File: src/rtl/lc3b_mem_arbiter_pkg.sv
`default_nettype none
// ============================================================================
// Module      : lc3b_mem_arbiter_pkg
// Description : Shared LC-3b types used by the memory arbiter.
// Revision    : 1.0 - initial release
// ============================================================================
package lc3b_mem_arbiter_pkg;

    typedef logic [15:0] lc3b_word;
    typedef logic [1:0]  lc3b_mem_wmask;

    typedef enum logic [1:0] {
        arb_idle    = 2'd0,
        arb_serve_i = 2'd1,
        arb_serve_d = 2'd2
    } lc3b_arb_state;

    // Everything the memory port needs for one transaction.
    typedef struct packed {
        lc3b_word      addr;
        lc3b_word      wdata;
        lc3b_mem_wmask wmask;
        logic          write;
    } lc3b_mem_req;

    localparam lc3b_mem_req c_REQ_RESET = '0;

endpackage : lc3b_mem_arbiter_pkg
`default_nettype wire

File: src/rtl/lc3b_mem_arbiter.sv
`default_nettype none
// ============================================================================
// Module      : lc3b_mem_arbiter
// Description : Round-robin fetch/data arbiter onto the single memory port.
// Revision    : 1.0 - initial release
// ============================================================================
module lc3b_mem_arbiter
    import lc3b_mem_arbiter_pkg::*;
(
    input  logic        clk,
    input  logic        rst_n,
    input  logic        if_read,
    input  logic [15:0] if_address,
    output logic [15:0] if_rdata,
    output logic        if_resp,
    input  logic        d_read,
    input  logic        d_write,
    input  logic [15:0] d_address,
    input  logic [15:0] d_wdata,
    input  logic [1:0]  d_wmask,
    output logic [15:0] d_rdata,
    output logic        d_resp,
    output logic        mem_read,
    output logic        mem_write,
    output logic [15:0] mem_address,
    output logic [15:0] mem_wdata,
    output logic [1:0]  mem_wmask,
    input  logic [15:0] mem_rdata,
    input  logic        mem_resp
);

    lc3b_arb_state r_state;
    lc3b_arb_state w_next_state;
    lc3b_mem_req   r_req;
    lc3b_mem_req   w_next_req;
    logic          r_last_d;
    logic          w_d_req;
    logic          w_grant_d;
    logic          w_grant_i;
    logic          w_done;

    // On a tie the port that was not served last wins.
    assign w_d_req   = d_read | d_write;
    assign w_grant_d = w_d_req & (~if_read | ~r_last_d);
    assign w_grant_i = if_read & ~w_grant_d;
    assign w_done    = (r_state != arb_idle) & mem_resp;

    always_ff @(posedge clk or negedge rst_n) begin
        if (!rst_n) begin
            r_state  <= arb_idle;
            r_req    <= c_REQ_RESET;
            r_last_d <= 1'b1;
        end else begin
            r_state <= w_next_state;
            r_req   <= w_next_req;
            if (w_done) begin
                r_last_d <= (r_state == arb_serve_d);
            end
        end
    end

    always_comb begin
        w_next_state = r_state;
        w_next_req   = r_req;
        case (r_state)
            arb_idle: begin
                if (w_grant_d) begin
                    w_next_state     = arb_serve_d;
                    w_next_req.addr  = d_address;
                    w_next_req.write = d_write;
                    // Store data only matters for writes; reads keep the old latch.
                    if (d_write) begin
                        w_next_req.wdata = d_wdata;
                        w_next_req.wmask = d_wmask;
                    end
                end else if (w_grant_i) begin
                    w_next_state     = arb_serve_i;
                    w_next_req.addr  = if_address;
                    w_next_req.write = 1'b0;
                    w_next_req.wmask = 2'b00;
                end
            end
            arb_serve_i, arb_serve_d: begin
                if (mem_resp) begin
                    w_next_state = arb_idle;
                end
            end
            default: begin
                w_next_state = arb_idle;
            end
        endcase
    end

    assign mem_read    = (r_state != arb_idle) & ~r_req.write;
    assign mem_write   = (r_state == arb_serve_d) & r_req.write;
    assign mem_address = r_req.addr;
    assign mem_wdata   = r_req.wdata;
    assign mem_wmask   = r_req.wmask;

    assign if_resp  = (r_state == arb_serve_i) & mem_resp;
    assign d_resp   = (r_state == arb_serve_d) & mem_resp;
    assign if_rdata = mem_rdata;
    assign d_rdata  = mem_rdata;

endmodule : lc3b_mem_arbiter
`default_nettype wire
File: config.mk
export PLATFORM = ihp-sg13g2
export DESIGN_NAME = lc3b_mem_arbiter
export DESIGN_NICKNAME = d
export VERILOG_FILES = /design/src/rtl/lc3b_mem_arbiter_pkg.sv /design/src/rtl/lc3b_mem_arbiter.sv
export SDC_FILE = /design/constraint.sdc
export NUM_CORES = 1
export LEC_CHECK = 0
export BUFFER_PORTS_ARGS = -buffer_cell sg13g2_buf_1
export CORE_ASPECT_RATIO = 1.5
export CORE_UTILIZATION = 35
export CTS_BUF_LIST = sg13g2_buf_4 sg13g2_buf_8 sg13g2_buf_16
export CTS_CLUSTER_SIZE = 5
export DETAILED_ROUTE_END_ITERATION = 10
export PLACE_DENSITY = 0.71
export SYNTH_ARGS = -nofsm -noshare
export SYNTH_HDL_FRONTEND = slang
export SYNTH_SLANG_ARGS = --single-unit
File: constraint.sdc
create_clock -name clk -period 1.05 [get_ports clk]
set_input_delay 0.1575 -clock clk [delete_from_list [all_inputs] [get_ports clk]]
set_output_delay 0.1575 -clock clk [all_outputs]
set_load 0.02 [all_outputs]
==> results.json, run 1 <==
{
  "ctsResizeCount": 0,
  "synthFlopType": "dfrbpq_1",
  "firstDrtPassIters": 2,
  "netlist_area_um2": 3630,
  "synth_seq_cells": 38,
  "row_count": 32,
  "cts-hold-fix-buffers": 0,
  "dp_hpwl_mm": 5.60,
  "drive_above_1_share_pct": 12.3,
  "max_slew_margin_pct": 91.1,
  "hold_viol": 0,
  "portBuffers": 93,
  "die_h_um": 160,
  "ir_worst_vdd_mv": 8.95,
  "postCtsSetupBuffers": 0,
  "dp_slack_ns": 0.0427,
  "grt_pass1_vias": 1441,
  "grt_max_degree": 9,
  "setup_ws_ns": 0.0468,
  "synth_cells": 191,
  "finalCritPeriodShare_pct": 95.5,
  "synth_warnings": 1,
  "initial_core_util_pct": 36.3,
  "maxCapViolCount": 0,
  "fin_crit_ns": 1.00,
  "grt_pass1_wl_mm": 9.82,
  "wl_metal3_mm": 2.79,
  "clk_latency_ns": 0.23,
  "htreeDepth": 3,
  "route.detailed.drc": 0,
  "crit_path_frequent_cell": "mux2_1",
  "numClockSinks": 38,
  "leakagePower_uw": 0.387,
  "fill_cells": 642,
  "fin_skew_ns": 0.00310,
  "critPathKind": "reg2reg",
  "antenna_found_initial": 0,
  "grt-ovfl-total": 0,
  "seq_area_um2": 1860,
  "root_buffer": "buf_4",
  "slowest_stage": "dfrbpq_1",
  "drt-initial-drc-count": 30,
  "pin_count": 142,
  "rsz0062_at_grt": "true",
  "taps": 0,
  "yosysUniqueCellTypes": 21,
  "flow.area_growth_from_synthesis_pct": 12.1,
  "cp.arrival_ns": 1.12,
  "holdCritPathClass": "in2reg",
  "path_clk_slew_ns": 0.04,
  "hold_ws_ns": 0.113,
  "setup_viol": 0,
  "cts_tree": "built",
  "power_density_nw_per_um2": 1460,
  "die_x_um": 118,
  "post_drt_wl_per_cell_um": 27.0,
  "core_um2": 9990,
  "cts_buffers": 9,
  "num_vias": 1253,
  "syn_avg_cell_area_um2": 19.0,
  "floorplan.die_area_um2": 18900,
  "final_net_count": 315,
  "crit_path_end_kind": "flip-flop",
  "metal4_length_um": 13,
  "gp_congestion": 0.519,
  "grt_use_total_pct": 4.99,
  "max-clock-path-buffers": 2,
  "required_ns": 1.17,
  "max_freq_mhz": 997,
  "ant_nets": 0,
  "multi_input_area_um2": 1140,
  "worst_slew_pin_slew_ns": 0.222,
  "antennaDiodeCount": 0,
  "slowest_delay_ns": 0.20,
  "status": "completed",
  "drt-metal2-wl_mm": 3.75,
  "routed_via_density": 5.16,
  "power_uw": 5920,
  "wl_mm": 6.56,
  "crit_chain": "nand2b_2 > nor2b_2 > buf_4 > mux2_1 > mux2_1",
  "start_kind": "flip-flop",
  "ys_seq_area_share_pct": 51.3,
  "drv_slew": 0,
  "crit_path_max_fanout": 8,
  "top_layer": "Metal4",
  "synth_nets": 263,
  "drv_fanout": 0
}
[critical path, delay by kind of cell (launching register included)]
kind	cells	cell delay, ns
AND/OR/NAND/NOR	2	0.26
buffers and inverters	1	0.15
flip-flops	1	0.20
multiplexers	2	0.28
[metal layers]
layer | up-vias | GRT usage [%]
Metal4 | 0 | 0.0742
Metal1 | 700 | -
Metal5 | - | 0
Metal2 | 549 | 13.0
Metal3 | 4 | 7.55
[Yosys cell counts (2+ instances only)]
master | instances | area share [%]
buf_4 | 4 | 1.6
nor2_1 | 5 | 1.0
nand2b_1 | 2 | 0.50
mux2_1 | 48 | 24
nand2_1 | 3 | 0.60
nor2_2 | 2 | 0.60
dfrbpq_1 | 38 | 51
buf_1 | 66 | 13
inv_1 | 6 | 0.90
nor3_1 | 2 | 0.50
o21ai_1 | 4 | 1.0
a21o_1 | 2 | 0.70
[power by group]
group	total (uW)	switching, uW	internal [uW]
Sequential	3170	206	2960
Clock	636	317	319
Combinational	2110	1050	1070
[layout make-up]
cell class / count / area share (%)
multi-input combinational: 75 / 28.0
clock buffer: 9 / 3.21
inverter: 6 / 0.803
clock inverter: 2 / 0.268
sequential: 38 / 45.8
timing repair buffer: 113 / 22.0
[through the flow]
step	TNS [ns]	cell area [um^2]	std cells	utilization [%]
2_1_floorplan	0	3630	191	-
3_3_place_gp	0	3910	232	39.1
3_5_place_dp	0	3910	232	39.1
4_1_cts	0	4050	243	40.5
5_1_grt	-0.0507	4070	243	40.7
6_report	0	4070	243	40.7
[path summary, 6_finish.rpt]
| check | startpoint | slack, ns | depth (start not counted) | endpoint |
|---|---|---|---|---|
| setup / recovery | r_last_d | 0.05 | 5 | mem_address[11] |
| hold / removal | d_wdata[9] | 0.11 | 2 | mem_wdata[9] |
| setup reg to reg | r_last_d | 0.05 | 5 | mem_address[11] |
| hold reg to reg | mem_wmask[0] | 0.31 | 1 | mem_wmask[0] |
| max in group asynchronous | rst_n | 0.51 | 3 | mem_address[1] |
| min in group asynchronous | rst_n | 0.23 | 2 | mem_wdata[9] |
[cell usage in the layout, fill, tap and decap left out]
cell type / instances
buf_8: 2
inv_1: 8
nand2_1: 2
nand2b_1: 2
buf_4: 12
buf_1: 98
nand2_2: 1
nand3b_1: 1
a21o_1: 2
nor2_2: 2
nor2_1: 5
nor2b_2: 1
a21oi_1: 1
buf_2: 10
nand2b_2: 1
a22oi_1: 1
nor2b_1: 1
o21ai_1: 4
nor3_2: 1
nor3_1: 1
nand3_1: 1
dfrbpq_1: 38
mux2_1: 48
[logic make-up (layout without fill, tap and decap cells)]
| kind of cell | Yosys count | count (layout) | synth area share (%) |
|---|---|---|---|
| flops | 38 | 38 | 51.3 |
| buf+inv | 78 | 130 | 17.6 |
| simple gates | 19 | 19 | 4.80 |
| compound gates | 8 | 8 | 2.25 |
| mux | 48 | 48 | 24.0 |
[flip-flops by register name, indices dropped and copies added (netlist names)]
name and count:
mem_address 16, mem_wdata 16, mem_wmask 2, r_state 2, r_last_d 1, r_req 1
Note: power is estimated with default switching activity, not from simulation.
==> run 2: changes to the inputs <==
Settings changed: MAX_ROUTING_LAYER set to Metal4.
Clock period 1.05 ns to 0.94 ns, I/O delays scaled along.
==> run 2 against run 1 <==
  * The run now ends with setup timing unresolved
  * Non-clock buffer count grew 8
  * Final cell count grew 3.3%
  * Combinational power grew 26%
  * Largest cell class unchanged
==> results.json, run 2 (synthesis gave the netlist of run 1 again) <==
{
  "hold_viol": 0,
  "core_um2": 9990,
  "drt-initial-drc-count": 41,
  "drv_slew": 0,
  "power_density_nw_per_um2": 1620,
  "flow.area_growth_from_synthesis_pct": 17.9,
  "die_h_um": 160,
  "ant_nets": 0,
  "leakagePower_uw": 0.382,
  "slowest_delay_ns": 0.18,
  "final_cell_mix": "buf_1, mux2_1, dfrbpq_1",
  "htreeDepth": 3,
  "cts_tree": "built",
  "worst_slew_pin_slew_ns": 0.162,
  "drv_fanout": 0,
  "crit_chain": "nand2b_2 > nor2b_2 > buf_8 > mux2_1 > mux2_1",
  "post_drt_wl_per_cell_um": 27.8,
  "violations": "setup timing",
  "r2r_setup_slack_ns": -0.01,
  "max-clock-path-buffers": 2,
  "num_vias": 1244,
  "grt_use_total_pct": 7.37,
  "floorplan.die_area_um2": 18900,
  "die_x_um": 118,
  "power_uw": 6910,
  "maxCapViolCount": 0,
  "dp_slack_ns": -0.0423,
  "holdCritPathClass": "in2reg",
  "antenna_found_initial": 0,
  "grt-ovfl-total": 0,
  "dp_hpwl_mm": 5.82,
  "final_common_cell": "buf_1",
  "final_util_pct": 42.8,
  "crit_end": "mem_address[9]",
  "pin_count": 142,
  "fin_crit_ns": 0.950,
  "slowest_stage": "dfrbpq_1",
  "reg2reg_depth": 5,
  "crit_path_max_fanout": 8,
  "grt_max_degree": 9,
  "finalCritPeriodShare_pct": 101,
  "cts_buffers": 9,
  "hold_ws_ns": 0.0993,
  "clk_latency_ns": 0.23,
  "numClockSinks": 38,
  "critPathKind": "reg2reg",
  "antennaDiodeCount": 0,
  "drive_above_1_share_pct": 15.9,
  "max_freq_mhz": 1050,
  "gp_congestion": 0.665,
  "firstDrtPassIters": 4,
  "initial_core_util_pct": 36.3,
  "required_ns": 1.05,
  "start_kind": "flip-flop",
  "crit_path_frequent_cell": "mux2_1",
  "taps": 0,
  "root_buffer": "buf_4",
  "max_slew_margin_pct": 93.5,
  "startpoint": "r_last_d",
  "setup_viol": 1,
  "routed_via_density": 4.96,
  "timing.rr.end": "mem_address[9]",
  "route.detailed.drc": 0,
  "setup_ws_ns": -0.0104,
  "wl_mm": 6.97,
  "cp.arrival_ns": 1.06,
  "cts-hold-fix-buffers": 0,
  "r2r_start": "r_last_d",
  "portBuffers": 93,
  "rsz0062_at_grt": "true",
  "fin_skew_ns": 0.00445,
  "status": "complete, but fails checks",
  "crit_path_end_kind": "flip-flop",
  "ir_worst_vdd_mv": 23.8,
  "grt_pass1_vias": 1453,
  "final_net_count": 323,
  "grt_pass1_wl_mm": 10.4,
  "path_clk_slew_ns": 0.04,
  "row_count": 32
}
run 2: how the worst min path moves through the flow:
stage	cells past startpoint	endpoint	slack (ns)	startpoint
after floorplan	1	r_state[1]	0.22	mem_resp
after global placement	0	d_rdata[7]	0.28	mem_rdata[7]
after detailed placement	0	d_rdata[7]	0.28	mem_rdata[7]
after CTS	2	mem_wdata[15]	0.09	d_wdata[15]
after global routing	2	mem_wdata[8]	0.08	d_wdata[8]
final	2	mem_wdata[7]	0.1	d_wdata[7]
run 2: cell type report:
cell class              count  area (um^2)
clock inverters             2         10.9
multi-input cells          75         1150
flip-flops and latches     38         1870
clock buffers               9          131
inverters                   6         45.4
fillers                   623         5710
repair buffers            121         1070
run 2: report_power, final:
group	switching, uW	internal (uW)
Clock	355	356
Combinational	1240	1410
Sequential	238	3310
run 2: routing by layer:
metal   GRT usage [%]  share of wire, %  wire length [um]  up-vias
Metal5              -                 0                 0        -
Metal4         0.0989              0.60                42        0
Metal3           7.64                39              2750       11
Metal2           14.3                60              4180      512
Metal1              -                 -                 -      721
run 2: what timing repair did:
| item | in CTS | in global routing |
|---|---|---|
| pin swaps | 0 | 2 |
| setup buffers | 2 | 4 |
| endpoints found under the setup margin | 20 | 38 |
| resized for setup | 8 | 15 |
| gates cloned | 0 | 0 |
| endpoints found under the hold margin | 0 | 0 |
run 2: stage by stage:
step                      instance area (um^2)  instances  TNS, ns
after detailed placement                  3960        234   -0.302
after CTS                                 4130        247   -0.119
after global routing                      4270        251   -0.861
final                                     4270        251  -0.0104
after global placement                    3960        234   -0.152
after floorplan                           3630        191        0
run 2: worst max-delay path, delay by kind of cell (launching register included):
family                 cells  cell delay [ns]
buffers and inverters      1             0.13
multiplexers               2             0.28
AND/OR/NAND/NOR            2             0.24
flip-flops                 1             0.18
==> run 3: changes to the inputs <==
Settings changed: CORE_UTILIZATION 35 to 45, PLACE_DENSITY 0.71 to 0.88.
==> run 3 against run 2 <==
  * The run still ends with setup timing unresolved
  * Via count is 2.7% higher
  * Critical path depth stayed put
  * Die area is 17% lower
  * Sequential power hardly changed
  * Global-route usage is 0.79 points higher
  * Maximum frequency is 0.19% lower
  * Final area is 3.2% lower
  * Power is 2.3% lower
  * Sequential share of layout area is 1.4 points higher
  * Critical path type unchanged
  * Largest cell class unchanged
  * Largest power group unchanged
  * Highest routed layer unchanged
==> results.json, run 3 (synthesis gave the netlist of run 1 again) <==
{
  "initial_core_util_pct": 47.0,
  "hold_viol": 0,
  "metal4_length_um": 17,
  "die_h_um": 145,
  "ir_worst_vdd_mv": 15.2,
  "grt_use_total_pct": 8.16,
  "pin_count": 142,
  "min_to": "mem_wdata[7]",
  "slowest_stage": "dfrbpq_1",
  "num_vias": 1277,
  "critPathTopFamily": "multiplexers",
  "setup_ws_ns": -0.0122,
  "antennaDiodeCount": 0,
  "critPathBufInv": 1,
  "r2r_start": "r_last_d",
  "grt_max_degree": 9,
  "violations": "setup timing",
  "worst_slew_pin_slew_ns": 0.219,
  "core_um2": 7720,
  "r2r_setup_slack_ns": -0.01,
  "max_slew_margin_pct": 91.3,
  "cp.arrival_ns": 1.05,
  "setup_viol": 10,
  "floorplan.die_area_um2": 15700,
  "wl_metal3_mm": 2.98,
  "dp_hpwl_mm": 5.42,
  "holdCritPathClass": "in2reg",
  "final_common_cell": "buf_1",
  "drv_fanout": 0,
  "drv_slew": 0,
  "final_net_count": 316,
  "critPathKind": "reg2reg",
  "antenna_found_initial": 0,
  "drt-initial-drc-count": 50,
  "reg2reg_depth": 5,
  "crit_path_end_kind": "flip-flop",
  "final_util_pct": 53.6,
  "wl_mm": 6.45,
  "die_x_um": 108,
  "taps": 0,
  "fill_cells": 423,
  "grt-ovfl-total": 0,
  "leakagePower_uw": 0.252,
  "htreeDepth": 3,
  "seq_area_um2": 1860,
  "timing.rr.end": "mem_address[2]",
  "holdCritStartpoint": "d_wdata[7]",
  "required_ns": 1.04,
  "gp_congestion": 0.668,
  "crit_path_max_fanout": 5,
  "path_clk_slew_ns": 0.04,
  "cts-hold-fix-buffers": 0,
  "power_uw": 6750,
  "grt_pass1_vias": 1458,
  "top_layer": "Metal4",
  "grt_pass1_wl_mm": 9.87,
  "fin_crit_ns": 0.952,
  "finalCritPeriodShare_pct": 101,
  "firstDrtPassIters": 4,
  "fin_skew_ns": 0.00614,
  "hold_ws_ns": 0.105,
  "status": "complete, but fails checks",
  "drive_above_1_share_pct": 14.8,
  "drt-metal2-wl_mm": 3.45,
  "cts_buffers": 9,
  "root_buffer": "buf_4",
  "ant_nets": 0,
  "row_count": 28,
  "portBuffers": 93,
  "hold_path_depth": 2,
  "numClockSinks": 38,
  "max_freq_mhz": 1050,
  "maxCapViolCount": 0,
  "post_drt_wl_per_cell_um": 26.4,
  "flow.area_growth_from_synthesis_pct": 14.1,
  "max-clock-path-buffers": 2,
  "multi_input_area_um2": 1140,
  "route.detailed.drc": 0,
  "final_cell_mix": "buf_1, mux2_1, dfrbpq_1",
  "rsz0062_at_grt": "true",
  "power_density_nw_per_um2": 1630,
  "crit_chain": "nand2b_2 > nor2b_2 > buf_4 > mux2_1 > mux2_1",
  "routed_via_density": 5.23,
  "crit_path_frequent_cell": "mux2_1",
  "slowest_delay_ns": 0.19,
  "start_kind": "flip-flop",
  "clk_latency_ns": 0.22,
  "cts_tree": "built"
}
==> run 3: changes by cell type in the layout (fill, tap and decap cells not counted), sizes merged <==
cell  before  now
buf      130  123
==> run 3: power by group <==
group,switching (uW),internal [uW]
clock network,353,357
registers,250,3310
logic,1180,1300
==> run 3: how the worst max path moves through the flow <==
stage	end	slack (ns)	start	cells past startpoint
after global placement	mem_wdata[14]	-0.005	d_write	6
final	mem_address[2]	-0.01	r_last_d	5
after floorplan	mem_address[10]	0.02	r_last_d	6
after CTS	mem_address[2]	-0.02	r_last_d	5
after global routing	mem_address[2]	-0.07	r_last_d	5
after detailed placement	mem_address[8]	-0.04	if_read	6
==> run 3: final cells by class <==
cell class,count,area share (%)
multi-input combinational,75,27.7
clock buffer,9,3.16
sequential,38,45.0
timing repair buffer,114,23.0
clock inverter,2,0.263
inverter,6,0.833
==> run 3: through the flow <==
| stage | instance area, um^2 | instances | setup slack (ns) | setup TNS (ns) |
|---|---|---|---|---|
| after floorplan | 3630 | 191 | 0.0219 | 0 |
| final | 4140 | 244 | -0.0122 | -0.0364 |
| after CTS | 4070 | 243 | -0.0172 | -0.110 |
| after detailed placement | 3900 | 232 | -0.0384 | -0.286 |
| after global placement | 3900 | 232 | -0.00480 | -0.0143 |
| after global routing | 4140 | 244 | -0.0678 | -0.912 |
==> run 3: what timing repair did <==
| action | in CTS | in global routing |
|---|---|---|
| endpoints found under the setup margin | 15 | 30 |
| setup buffers | 0 | 1 |
| gates resized for setup | 9 | 9 |
==> run 3: per-layer routing <==
metal,up-vias,track usage (%)
Metal2,569,14.2
Metal3,5,9.61
Metal1,703,-
Metal5,-,-
Metal4,0,0.121
